[config.mk]
export PLATFORM = ihp-sg13g2
export DESIGN_NAME = dest_tracker
export DESIGN_NICKNAME = d
export VERILOG_FILES = /design/src/rtl/dest_tracker.sv
export SDC_FILE = /design/constraint.sdc
export NUM_CORES = 1
export LEC_CHECK = 0
export BUFFER_PORTS_ARGS = -buffer_cell sg13g2_buf_2
export CAP_MARGIN = 20
export CORE_MARGIN = 20
export CORE_UTILIZATION = 30
export DETAILED_ROUTE_END_ITERATION = 16
export PLACE_DENSITY = 0.62
export RECOVER_POWER = 50
export SLEW_MARGIN = 20
export SYNTH_ARGS = -nofsm -noshare
export SYNTH_HDL_FRONTEND = slang
export SYNTH_SLANG_ARGS = --single-unit
[constraint.sdc]
create_clock -name clk -period 3.2 [get_ports clk]
set_input_delay 0 -clock clk [delete_from_list [all_inputs] [get_ports clk]]
set_output_delay 0 -clock clk [all_outputs]
set_load 0.005 [all_outputs]
[src/rtl/dest_tracker.sv]
// dest_tracker: destination-register pipeline (ID/EX, EX/MEM, MEM/WB) with load-use stall detection
// Revision 1.0
`default_nettype none

module dest_tracker #(
  parameter int ZERO_REG = 31,
  parameter int COUNT_W  = 16
) (
  input  logic               clk,
  input  logic               reset,
  input  logic               id_valid,
  input  logic [4:0]         id_rd,
  input  logic [4:0]         id_rn,
  input  logic [4:0]         id_rm,
  input  logic               id_uses_rm,
  input  logic               id_regwrite,
  input  logic               id_memread,
  input  logic               flush,
  output logic [4:0]         rd_idex,
  output logic [4:0]         rd_exmem,
  output logic [4:0]         rd_memwb,
  output logic               rw_idex,
  output logic               rw_exmem,
  output logic               rw_memwb,
  output logic               memread_idex,
  output logic               stall,
  output logic [COUNT_W-1:0] stall_count
);

  localparam logic [4:0] XZR = 5'(ZERO_REG);

  logic hz;
  logic kill;

  always_comb begin
    hz = memread_idex & rw_idex & id_valid &
         ((rd_idex == id_rn) | (id_uses_rm & (rd_idex == id_rm)));
  end

  // Reset masks stall so it reads 0 while the pipeline is being cleared.
  assign stall = hz & ~flush & ~reset;
  assign kill  = stall | flush;

  always_ff @(posedge clk) begin
    if (reset) begin
      rd_idex      <= XZR;
      rd_exmem     <= XZR;
      rd_memwb     <= XZR;
      rw_idex      <= 1'b0;
      rw_exmem     <= 1'b0;
      rw_memwb     <= 1'b0;
      memread_idex <= 1'b0;
      stall_count  <= '0;
    end else begin
      rd_idex      <= kill ? XZR : id_rd;
      rw_idex      <= ~kill & id_valid & id_regwrite & (id_rd != XZR);
      memread_idex <= ~kill & id_valid & id_memread;
      rd_exmem     <= rd_idex;
      rw_exmem     <= rw_idex;
      rd_memwb     <= rd_exmem;
      rw_memwb     <= rw_exmem;
      if (stall && (stall_count != {COUNT_W{1'b1}})) begin
        stall_count <= stall_count + 1'b1;
      end
    end
  end

endmodule

`default_nettype wire
## Yosys cells after proc, flatten, opt, wreduce, memory -nomap -nowiden

Cells that the tools add are included.

- Div/mod/pow operators: 0
- $mul: 0
- Multiplexer cells: 0
- Reductions and logical operators: 2
- $add $sub $neg: 1
- Bitwise operators: 15
- Shift operators: 0
- Magnitude comparators: 0
- Equality and inequality tests: 4

Operators by type and width:

| cell | count |
|---|---|
| adder 16 x 1 -> 16 bit (second input constant) | 1 |
| inequality test 16 bit (second input constant) | 1 |
| bitwise AND 1 bit | 10 |
| equality test 5 bit | 2 |
| inequality test 5 bit (second input constant) | 1 |
| inverter 1 bit | 3 |
| OR 1 bit | 2 |
| OR reduction 2 bit | 1 |
| logical AND 1 bit | 1 |

- Output and inout port bits: 36
- Memory bits (writable): 0
- Register bits after elaboration: 35
- Input bits: 22
- Logic and storage cells: 30
- Bits in latches: 0
- Memories: 0
- Memory bits (read-only): 0

## Logic depth before layout (Yosys ltp)

Gate-level depths: netlist of run 1.

- Word-level depth: 11
- Mapped depth: 7

## Worst setup path before layout of run 1

OpenSTA, ideal clock, no wires.

- Path kind: register to register
- Start: register rd_idex[4]
- End: register stall_count[11]
- Arrival: 1.086 ns
- Path buffers: 2
- Data required time: 3.078 ns
- Clock period less this slack: 1.208 ns
- Library setup time: 0.122 ns
- Stages on the path, launching flop included: 8
- Slack: 1.992 ns
- Path through: dfrbpq_1 > xor2_1 > nor4_2 > a22oi_1 > buf_4 > buf_4 > nor4_1 > mux2_1

- Longest elaborated chain between the ends: 7
- Elaborated cells on any way between the ends: 8
- Classes of those cells: eq/ne: 2; bitwise: 5; reduce/logical: 1

RTL lines:

| what | line | source |
|---|---|---|
| start: declaration | 19 | `output logic [4:0] rd_idex,` |
| start signal: assignment | 55 | `rd_idex <= kill ? XZR : id_rd;` |
| equality test 5 bit | 37 | `((rd_idex == id_rn) \| (id_uses_rm & (rd_idex == id_rm)));` |
| bitwise AND 1 bit | 37 |  |
| OR 1 bit (*) | 37 |  |
| bitwise AND 1 bit (*) | 36 | `hz = memread_idex & rw_idex & id_valid &` |
| bitwise AND 1 bit (*) (2 in a row) | 41 | `assign stall = hz & ~flush & ~reset;` |
| logical AND 1 bit (*) | 62 | `if (stall && (stall_count != {COUNT_W{1'b1}})) begin` |
| end signal: assignment | 63 | `stall_count <= stall_count + 1'b1;` |
| end: declaration | 27 | `output logic [COUNT_W-1:0] stall_count` |

Mark *: on every way between the ends. The rest lies on a longest branch, timed or not.
A chain may end at the register's enable or synchronous reset.

## Worst setup path after layout of run 1

- Start: register rd_idex[0]
- End: register rd_idex[0]

- Longest elaborated chain between the ends: 8
- Elaborated cells on any way between the ends: 9
- Classes of those cells: eq/ne: 2; bitwise: 6; reduce/logical: 1

RTL lines:

| what | line | source |
|---|---|---|
| equality test 5 bit | 37 |  |
| bitwise AND 1 bit | 37 |  |
| OR 1 bit (*) | 37 |  |
| bitwise AND 1 bit (*) | 36 |  |
| bitwise AND 1 bit (*) (2 in a row) | 41 |  |
| OR 1 bit (*) | 42 | `assign kill = stall \| flush;` |
| OR reduction 2 bit (no line) (*) | - |  |

Marks and branches as above.

==> flow_metrics.py, run 1 <==
metrics = {
    "sta": {
        "rsz0062_at_grt": "false",
        "drv_fanout": 0,
        "fmax_mhz": 563,
        "finClkSkew_ns": 0.00264,
        "min_period_over_period": 0.556,
        "slew_headroom": 0.825,
        "timing_hold_violations_final": 0,
        "hold_ws_ns": 0.0390,
        "worst_slack_ns": 1.42,
        "setup-tns-final_ns": 0,
        "slew_violations": 0,
        "timing.final.crit_period_ns": 1.78,
        "worstMarginPinSlew_ns": 0.438,
        "setup_violations": 0,
    },
    "synthesis": {
        "synthesis.area_um2": 3250,
        "synth_cell_types": 29,
        "ys_warn_count": 1,
        "synth_top_area_share": 0.528,
        "yosysSeqAreaShare": 0.528,
        "yosysMostFrequentCell": "dfrbpq_1",
        "synth_seq_cells": 35,
        "yosys.area.top_type": "dfrbpq_1",
        "netlist_instances": 178,
        "synthFlopType": "dfrbpq_1",
        "netlist_top_cells_area": "dfrbpq_1 53%, mux2_1 7.3%, xor2_1 4.0%, nor2b_1 3.9%, nor2_1 3.8%",
        "synth.avg_cell_area_um2": 18.3,
        "synthTopCellsByCount": "35 x dfrbpq_1, 17 x nor2_1, 14 x nor2b_1, 13 x mux2_1, 10 x or2_1",
    },
    "floorplanning": {
        "dieWidth_um": 144,
        "core.rowCount": 26,
        "die_y_um": 144,
        "start_util": 0.319,
        "die_area_um2": 20800,
        "core_area_um2": 10200,
        "pin_count": 58,
        "nWellTaps": 0,
    },
    "detailed_routing": {
        "drtIter0Drc": 85,
        "wl_metal4_um": 106,
        "totalWireLength_um": 6620,
        "post_drt_wl_per_cell_um": 22.4,
        "via_per_inst": 5.04,
        "ant_nets": 0,
        "drt-pass1-iter-count": 4,
        "dr_wl_metal3_um": 2720,
        "wl_metal2_um": 3790,
        "num_vias": 1491,
        "drc_errors": 0,
    },
    "global_routing": {
        "track_usage": 0.0450,
        "grt_overflow_total": 0,
        "antenna_found_initial": 0,
        "grt_max_degree": 9,
        "grt_pass1_vias": 1551,
        "grt_pass1_wl_um": 10200,
    },
    "placement": {
        "gp_congestion": 0.523,
        "hpwl_um": 5190,
        "place.port_buffers": 57,
        "place_ws_ns": 1.67,
        "place_area_um2": 3970,
        "post-place-cells": 269,
    },
    "power_and_ir_drop": {
        "ir_worst_vdd_mv": 1.77,
        "switchingPower_uw": 133,
        "swShare": 0.158,
        "leakagePower_nw": 382,
        "power.density_nw_per_um2": 196,
        "total_power_uw": 840,
        "intPower_uw": 707,
        "p_seq_frac": 0.687,
        "clkPwrFrac": 0.255,
        "combPwrFrac": 0.058,
    },
    "setup_path": {
        "crit_arrival_ns": 1.89,
        "regToRegEndpoint": "rd_idex[0]",
        "worstPathMaxFanout": 8,
        "slowest_stage": "dlygate4sd3_1",
        "worst_path_largest_cell_delay_ns": 0.39,
        "worstRegToRegCells": 7,
        "crit_chain": "xor2_1, nor2_1, a22oi_1, nor2_2, buf_1, or4_1, dlygate4sd3_1",
        "reg2reg_from": "rd_idex[0]",
        "critPathLaunchType": "flip-flop",
        "cp.required_ns": 3.31,
        "r2r_slack_ns": 1.42,
        "cp-end-kind": "flip-flop",
        "path_buf_inv": 2,
        "path_class": "flip-flop to flip-flop",
        "cpLargestDelayFamily": "buffers and inverters",
    },
    "finish": {
        "area_delta_synth_final_pct": 32.2,
        "seq_area_um2": 1710,
        "fin_util": 0.421,
        "drive_above_1_share": 0.155,
        "stdcell_count": 296,
        "nets": 315,
        "multi_input_area_um2": 1360,
        "diodes": 0,
        "design_area_um2": 4290,
        "fillCellCount": 662,
    },
    "min_path": {
        "holdCritStartpoint": "flush",
        "holdPathEnd": "rd_idex[3]",
        "hp-class": "input port to flip-flop",
        "whs_path_depth": 3,
    },
    "clocking": {
        "tritoncts": "built",
        "clock-root-buffer": "buf_4",
        "clockBufferDepth": 2,
        "clock_latency_ns": 0.23,
        "path_clk_slew_ns": 0.04,
        "cts.sinks": 35,
        "htreeDepth": 3,
        "cts_buffers": 9,
    },
    "run": {
        "cap_violations": 0,
    },
    "status": {
        "status": "finished, final reports clean",
    },
}
-- routing by layer --
metal,up-vias,track usage,part of all wire
Metal5,-,0,0
Metal3,21,0.0652,0.41
Metal2,627,0.122,0.57
Metal4,0,0,0.016
Metal1,843,-,-
-- cell type report --
type	count	share of cell area
timing repair buffer	80	0.177
multi-input combinational	124	0.318
sequential	35	0.399
inverter	8	0.0101
clock inverter	5	0.00634
tie	35	0.0591
clock buffer	9	0.0304
-- cell usage in the layout (no fill, tap or decap), types with 7 or more instances in the layout --
cell	n
dfrbpq_1	35
buf_2	34
nor2b_1	14
or2_1	10
nor3_1	8
buf_1	33
nand3_1	7
inv_1	13
tiehi	35
buf_4	9
mux2_1	13
nor4_1	8
xor2_1	9
dlygate4sd3_1	13
nor2_1	17
-- how the worst max path moves through the flow --
stage          startpoint              end  slack (ns)  depth (start not counted)
5_1_grt        rd_idex[0]       rd_idex[0]        1.30                          7
3_5_place_dp   rd_idex[2]   stall_count[6]        1.67                          6
2_1_floorplan  rd_idex[4]  stall_count[11]        1.99                          7
6_report       rd_idex[0]       rd_idex[0]        1.42                          7
4_1_cts        rd_idex[0]       rd_idex[2]        1.44                          7
3_3_place_gp   rd_idex[2]   stall_count[6]        1.65                          6
-- power by group through the flow --
stage / Clock [mW] / Sequential [mW] / Combinational [mW]
floorplan: 0 / 0.583 / 0.0238
finish: 0.214 / 0.577 / 0.0490
detailed placement: 0 / 0.584 / 0.0414
global placement: 0 / 0.584 / 0.0407
CTS: 0.222 / 0.577 / 0.0495
global route: 0.240 / 0.577 / 0.0544
-- tightest hold or removal path: cells and delay by family --
| family | cells | cell delay [ns] |
|---|---|---|
| buf+inv | 1 | 0.08 |
| simple gates | 2 | 0.13 |
-- registers in the layout, indices dropped and copies added, names as in the netlist --
name and count:
memread_idex 1, rd_exmem 5, rd_idex 5, rd_memwb 5, rw_exmem 1, rw_idex 1
rw_memwb 1, stall_count 16
-- timing repair --
| item | CTS | global route |
|---|---|---|
| hold buffers | 13 | 0 |
| hold endpoints to repair | 7 | 0 |
| gates resized for setup | 0 | 0 |
| setup buffers | 0 | 0 |
-- cells by family after synthesis --
family	Yosys count	share of synthesized area
other	1	0.00223
flip-flops	35	0.528
buffers and inverters	18	0.0503
AND/OR/NAND/NOR	90	0.267
multiplexers	13	0.0726
XOR/XNOR	10	0.0447
AO/OA/AOI/OAI	11	0.0357
Power figures use the tool's default switching activity.
==> inputs of run 2 (changes only) <==
clock period = 1.74 ns   (was 3.2 ns; I/O delays follow)
==> flow_metrics.py, run 2 (same netlist as run 1, synthesis figures left out) <==
metrics = {
    "status": {
        "status": "finished, final reports clean",
    },
    "floorplanning": {
        "core.rowCount": 26,
        "core_area_um2": 10200,
        "die_area_um2": 20800,
        "start_util": 0.319,
        "pin_count": 58,
        "nWellTaps": 0,
        "die_y_um": 144,
        "dieWidth_um": 144,
    },
    "clocking": {
        "clock-root-buffer": "buf_4",
        "tritoncts": "built",
        "clock_latency_ns": 0.23,
        "cts_buffers": 9,
        "path_clk_slew_ns": 0.04,
        "clockBufferDepth": 2,
        "htreeDepth": 3,
        "cts.sinks": 35,
    },
    "sta": {
        "finClkSkew_ns": 0.00701,
        "slew_headroom": 0.876,
        "hold_ws_ns": 0.0157,
        "drv_fanout": 0,
        "setup_violations": 0,
        "fmax_mhz": 629,
        "setup-tns-final_ns": 0,
        "timing_hold_violations_final": 0,
        "rsz0062_at_grt": "false",
        "min_period_over_period": 0.914,
        "timing.final.crit_period_ns": 1.59,
        "worstMarginPinSlew_ns": 0.311,
        "slew_violations": 0,
    },
    "finish": {
        "area_delta_synth_final_pct": 32.7,
        "layout_common_cells": "39 x buf_1, 35 x dfrbpq_1, 35 x tiehi",
        "fillCellCount": 663,
        "nets": 319,
        "layout_commonest_cell": "buf_1",
        "largest_reg_flops": 16,
        "diodes": 0,
        "largest_register": "stall_count",
        "drive_above_1_share": 0.150,
        "design_area_um2": 4310,
    },
    "global_routing": {
        "grt_overflow_total": 0,
        "track_usage": 0.0449,
        "grt_max_degree": 9,
        "grt_pass1_vias": 1508,
        "antenna_found_initial": 0,
        "grt_pass1_wl_um": 10100,
    },
    "setup_path": {
        "cp-end-kind": "flip-flop",
        "slowest_stage": "dlygate4sd3_1",
        "regToRegEndpoint": "rd_idex[1]",
        "r2r_slack_ns": 0.15,
        "worstRegToRegCells": 7,
        "crit_chain": "xor2_1, nor3_1, a22oi_1, nor2_2, buf_1, or4_1, dlygate4sd3_1",
        "path_class": "flip-flop to flip-flop",
        "worst_path_largest_cell_delay_ns": 0.39,
        "reg2reg_from": "rd_idex[1]",
        "critPathLaunchType": "flip-flop",
        "cp.required_ns": 1.84,
        "path_buf_inv": 2,
        "crit_start": "rd_idex[1]",
        "cpLargestDelayFamily": "buffers and inverters",
        "worstPathMaxFanout": 8,
        "crit_arrival_ns": 1.69,
    },
    "detailed_routing": {
        "post_drt_wl_per_cell_um": 22.2,
        "drc_errors": 0,
        "ant_nets": 0,
        "drt-pass1-iter-count": 4,
        "via_per_inst": 5.01,
        "totalWireLength_um": 6670,
        "num_vias": 1503,
        "drtIter0Drc": 92,
    },
    "min_path": {
        "holdPathEnd": "rd_idex[2]",
        "holdCritStartpoint": "flush",
        "hp-class": "input port to flip-flop",
        "whs_path_depth": 2,
    },
    "placement": {
        "hpwl_um": 5230,
        "place_area_um2": 3990,
        "gp_congestion": 0.524,
        "place.port_buffers": 57,
    },
    "power_and_ir_drop": {
        "ir_worst_vdd_mv": 3.84,
        "leakagePower_nw": 379,
        "power.density_nw_per_um2": 358,
    },
    "run": {
        "cap_violations": 0,
    },
}
[run 2: stage by stage]
stage	cells	util	total power [mW]	setup WS, ns
after CTS	298	0.426	1.56	0.130
after floorplan	212	-	1.12	0.532
after detailed placement	272	0.391	1.15	0.333
final	300	0.423	1.55	0.149
after global placement	272	0.391	1.15	0.372
after global routing	300	0.423	1.60	0.0578
[run 2: where the power goes]
| part | total, mW | internal, mW | switching (mW) |
|---|---|---|---|
| Sequential | 1.06 | 1.06 | 0.00523 |
| Clock | 0.393 | 0.198 | 0.195 |
| Combinational | 0.0909 | 0.0458 | 0.0450 |
[run 2: repair_timing]
item	4_1_cts	5_1_grt
setup buffers	0	2
gates resized for setup	0	0
hold buffers	12	0
setup endpoints to repair	0	1
endpoints found under the hold margin	7	0
[run 2: cell type report]
| class | instances | area [um^2] | area share |
|---|---|---|---|
| flip-flops and latches | 35 | 1710 | 0.398 |
| multi-input cells | 124 | 1360 | 0.316 |
| repair buffers | 84 | 778 | 0.180 |
| tie cells | 35 | 254 | 0.0589 |
| clock buffers | 9 | 131 | 0.0303 |
| inverters | 8 | 43.5 | 0.0101 |
| clock inverters | 5 | 27.2 | 0.00631 |
[run 2: worst max-delay path by stage]
stage,end,depth (start not counted)
2_1_floorplan,stall_count[11],7
3_5_place_dp,stall_count[3],6
3_3_place_gp,stall_count[11],6
5_1_grt,rd_idex[1],7
6_report,rd_idex[1],7
4_1_cts,rd_idex[1],7
[run 2: per-layer routing]
| metal | GRT usage | wire (um) | up-vias |
|---|---|---|---|
| Metal2 | 0.123 | 3860 | 646 |
| Metal1 | - | - | 847 |
| Metal4 | 0 | 37 | 0 |
| Metal3 | 0.0641 | 2770 | 10 |
| Metal5 | 0 | 0 | - |
==> inputs of run 3 (changes only) <==
ABC_AREA = 1   (was not set)
==> flow_metrics.py, run 3 <==
metrics = {
    "setup_path": {
        "crit_chain": "nand2_2, nor3_2, nand4_1, nor3_2, nand3_1, nor3_2, nand3_1, buf_4, buf_4, nand3_1, buf_1, a21oi_2",
        "critPathLaunchType": "flip-flop",
        "crit_start": "stall_count[1]",
        "critPathCapture": "stall_count[5]",
        "worstRegToRegCells": 12,
        "slowest_stage": "dfrbpq_2",
        "crit_arrival_ns": 1.81,
        "reg2reg_from": "stall_count[1]",
        "path_class": "flip-flop to flip-flop",
        "regToRegEndpoint": "stall_count[5]",
        "cp.required_ns": 1.84,
        "r2r_slack_ns": 0.04,
        "worstPathMaxFanout": 7,
        "cp-end-kind": "flip-flop",
        "worst_path_largest_cell_delay_ns": 0.21,
    },
    "finish": {
        "diodes": 0,
        "area_delta_synth_final_pct": 37.8,
        "layout_commonest_cell": "buf_2",
        "largest_reg_flops": 16,
        "layout_common_cells": "39 x buf_2, 35 x tiehi, 33 x dfrbpq_1",
        "drive_above_1_share": 0.219,
        "largest_register": "stall_count",
        "nets": 330,
        "fillCellCount": 613,
        "design_area_um2": 4210,
    },
    "placement": {
        "hpwl_um": 4960,
        "place_ws_ns": 0.0228,
        "place.port_buffers": 57,
        "place_area_um2": 3800,
        "gp_congestion": 0.495,
    },
    "global_routing": {
        "grt_pass1_vias": 1481,
        "antenna_found_initial": 0,
        "grt_overflow_total": 0,
        "track_usage": 0.0443,
        "grt_max_degree": 9,
        "grt_pass1_wl_um": 9290,
    },
    "detailed_routing": {
        "ant_nets": 0,
        "num_vias": 1433,
        "post_drt_wl_per_cell_um": 19.7,
        "dr_wl_metal3_um": 2360,
        "wl_metal4_um": 34,
        "drt-pass1-iter-count": 4,
        "totalWireLength_um": 6130,
        "drc_errors": 0,
        "wl_metal2_um": 3730,
        "drtIter0Drc": 45,
        "via_per_inst": 4.61,
    },
    "synthesis": {
        "synthesis.area_um2": 3060,
        "ys_warn_count": 1,
        "yosysSeqAreaShare": 0.561,
        "synth_top_area_share": 0.561,
        "yosys.area.top_type": "dfrbpq_1",
        "synth_seq_cells": 35,
        "synthTopCellsByCount": "35 x dfrbpq_1, 33 x nand2_1, 24 x inv_1, 14 x nand3_1, 13 x a21oi_1",
        "synth.avg_cell_area_um2": 16.5,
        "yosysMostFrequentCell": "dfrbpq_1",
        "synthFlopType": "dfrbpq_1",
        "synth_cell_types": 25,
        "netlist_top_cells_area": "dfrbpq_1 56%, nand2_1 7.8%, inv_1 4.3%, xnor2_1 4.3%, nand3_1 4.2%",
        "netlist_instances": 185,
    },
    "sta": {
        "finClkSkew_ns": 0.00389,
        "fmax_mhz": 587,
        "worst_slack_ns": 0.0350,
        "worstMarginPinSlew_ns": 0.181,
        "slew_violations": 0,
        "timing.final.crit_period_ns": 1.70,
        "min_period_over_period": 0.980,
        "drv_fanout": 0,
        "hold_ws_ns": 0.209,
        "slew_headroom": 0.928,
        "setup_violations": 0,
        "rsz0062_at_grt": "true",
        "timing_hold_violations_final": 0,
    },
    "floorplanning": {
        "die_area_um2": 19900,
        "core.rowCount": 25,
        "start_util": 0.322,
        "nWellTaps": 0,
        "die_y_um": 141,
        "pin_count": 58,
        "dieWidth_um": 141,
        "core_area_um2": 9480,
    },
    "power_and_ir_drop": {
        "power.density_nw_per_um2": 361,
        "total_power_mw": 1.52,
        "leakagePower_nw": 342,
        "ir_worst_vdd_mv": 3.65,
    },
    "clocking": {
        "tritoncts": "built",
        "htreeDepth": 3,
        "path_clk_slew_ns": 0.04,
        "cts_buffers": 9,
        "clock_latency_ns": 0.22,
        "cts.sinks": 35,
        "clock-root-buffer": "buf_4",
        "clockBufferDepth": 2,
    },
    "min_path": {
        "hp-class": "input port to flip-flop",
    },
    "run": {
        "cap_violations": 0,
    },
    "status": {
        "status": "finished, final reports clean",
    },
}
[run 3: cell types whose count changed after synthesis, sizes merged, moves of 5 or more]
cell and change:
xnor2 +8, a21oi +11, nor2 -12, nor4 -7, or4 -6, inv +17, nand2 +30, nor2b -5
nand2b +9, xor2 -8, nand3 +7, or2 -10, mux2 -13
[run 3: layout make-up]
cell class / instances / area [um^2] / share of cell area
Inverter: 25 / 138 / 0.0327
Multi-Input combinational cell: 118 / 1140 / 0.271
Sequential cell: 35 / 1720 / 0.408
Tie cell: 35 / 254 / 0.0603
Clock buffer: 9 / 131 / 0.0310
Timing Repair Buffer: 84 / 802 / 0.190
Clock inverter: 5 / 27.2 / 0.00646
[run 3: repair_timing]
item                                    4_1_cts  5_1_grt
resized for setup                             0       14
setup buffers                                 0        8
hold endpoints to repair                      8        0
endpoints found under the setup margin        0       14
hold buffers                                 10        0
[run 3: worst min path at each step]
| stage | from | to | slack (ns) | cells after the start |
|---|---|---|---|---|
| final | id_valid | stall_count[10] | 0.21 | 6 |
| after global routing | id_valid | stall_count[10] | 0.22 | 6 |
| after CTS | id_valid | stall_count[10] | 0.22 | 6 |
| after detailed placement | flush | rw_idex | 0.14 | 2 |
| after global placement | flush | rw_idex | 0.13 | 2 |
| after floorplan | flush | rw_idex | 0.06 | 1 |
[run 3: logic make-up (layout without fill, tap and decap cells)]
logic type	count (synthesis)	count (layout)	share of synthesized area
AOI/OAI and AO/OA	19	19	0.0623
other	1	35	0.00238
and+or+nand+nor	89	89	0.254
buffers and inverters	31	123	0.0724
DFF	35	35	0.561
xor gates and xnor gates	10	10	0.0475
[run 3: critical path, delay by kind of cell, from the launching register on]
| kind | cells | cell delay (ns) |
|---|---|---|
| compound gates | 1 | 0.06 |
| buf+inv | 3 | 0.29 |
| simple gates | 8 | 1.02 |
| flops | 1 | 0.21 |
[run 3: metrics by stage]
step / setup TNS [ns] / utilization / instances
floorplan: 0 / - / 219
global placement: 0 / 0.401 / 279
detailed placement: 0 / 0.401 / 279
CTS: 0 / 0.435 / 303
global route: -0.274 / 0.444 / 311
finish: 0 / 0.444 / 311
[run 3: per-layer routing]
layer	part of all wire	GRT usage
Metal5	0	0
Metal4	0.0055	0
Metal3	0.39	0.0624
Metal2	0.61	0.123
[run 3: power by group]
| group | switching [mW] | total, mW | internal [mW] |
|---|---|---|---|
| logic | 0.0362 | 0.0767 | 0.0405 |
| registers | 0.00442 | 1.06 | 1.06 |
| clock network | 0.185 | 0.383 | 0.198 |
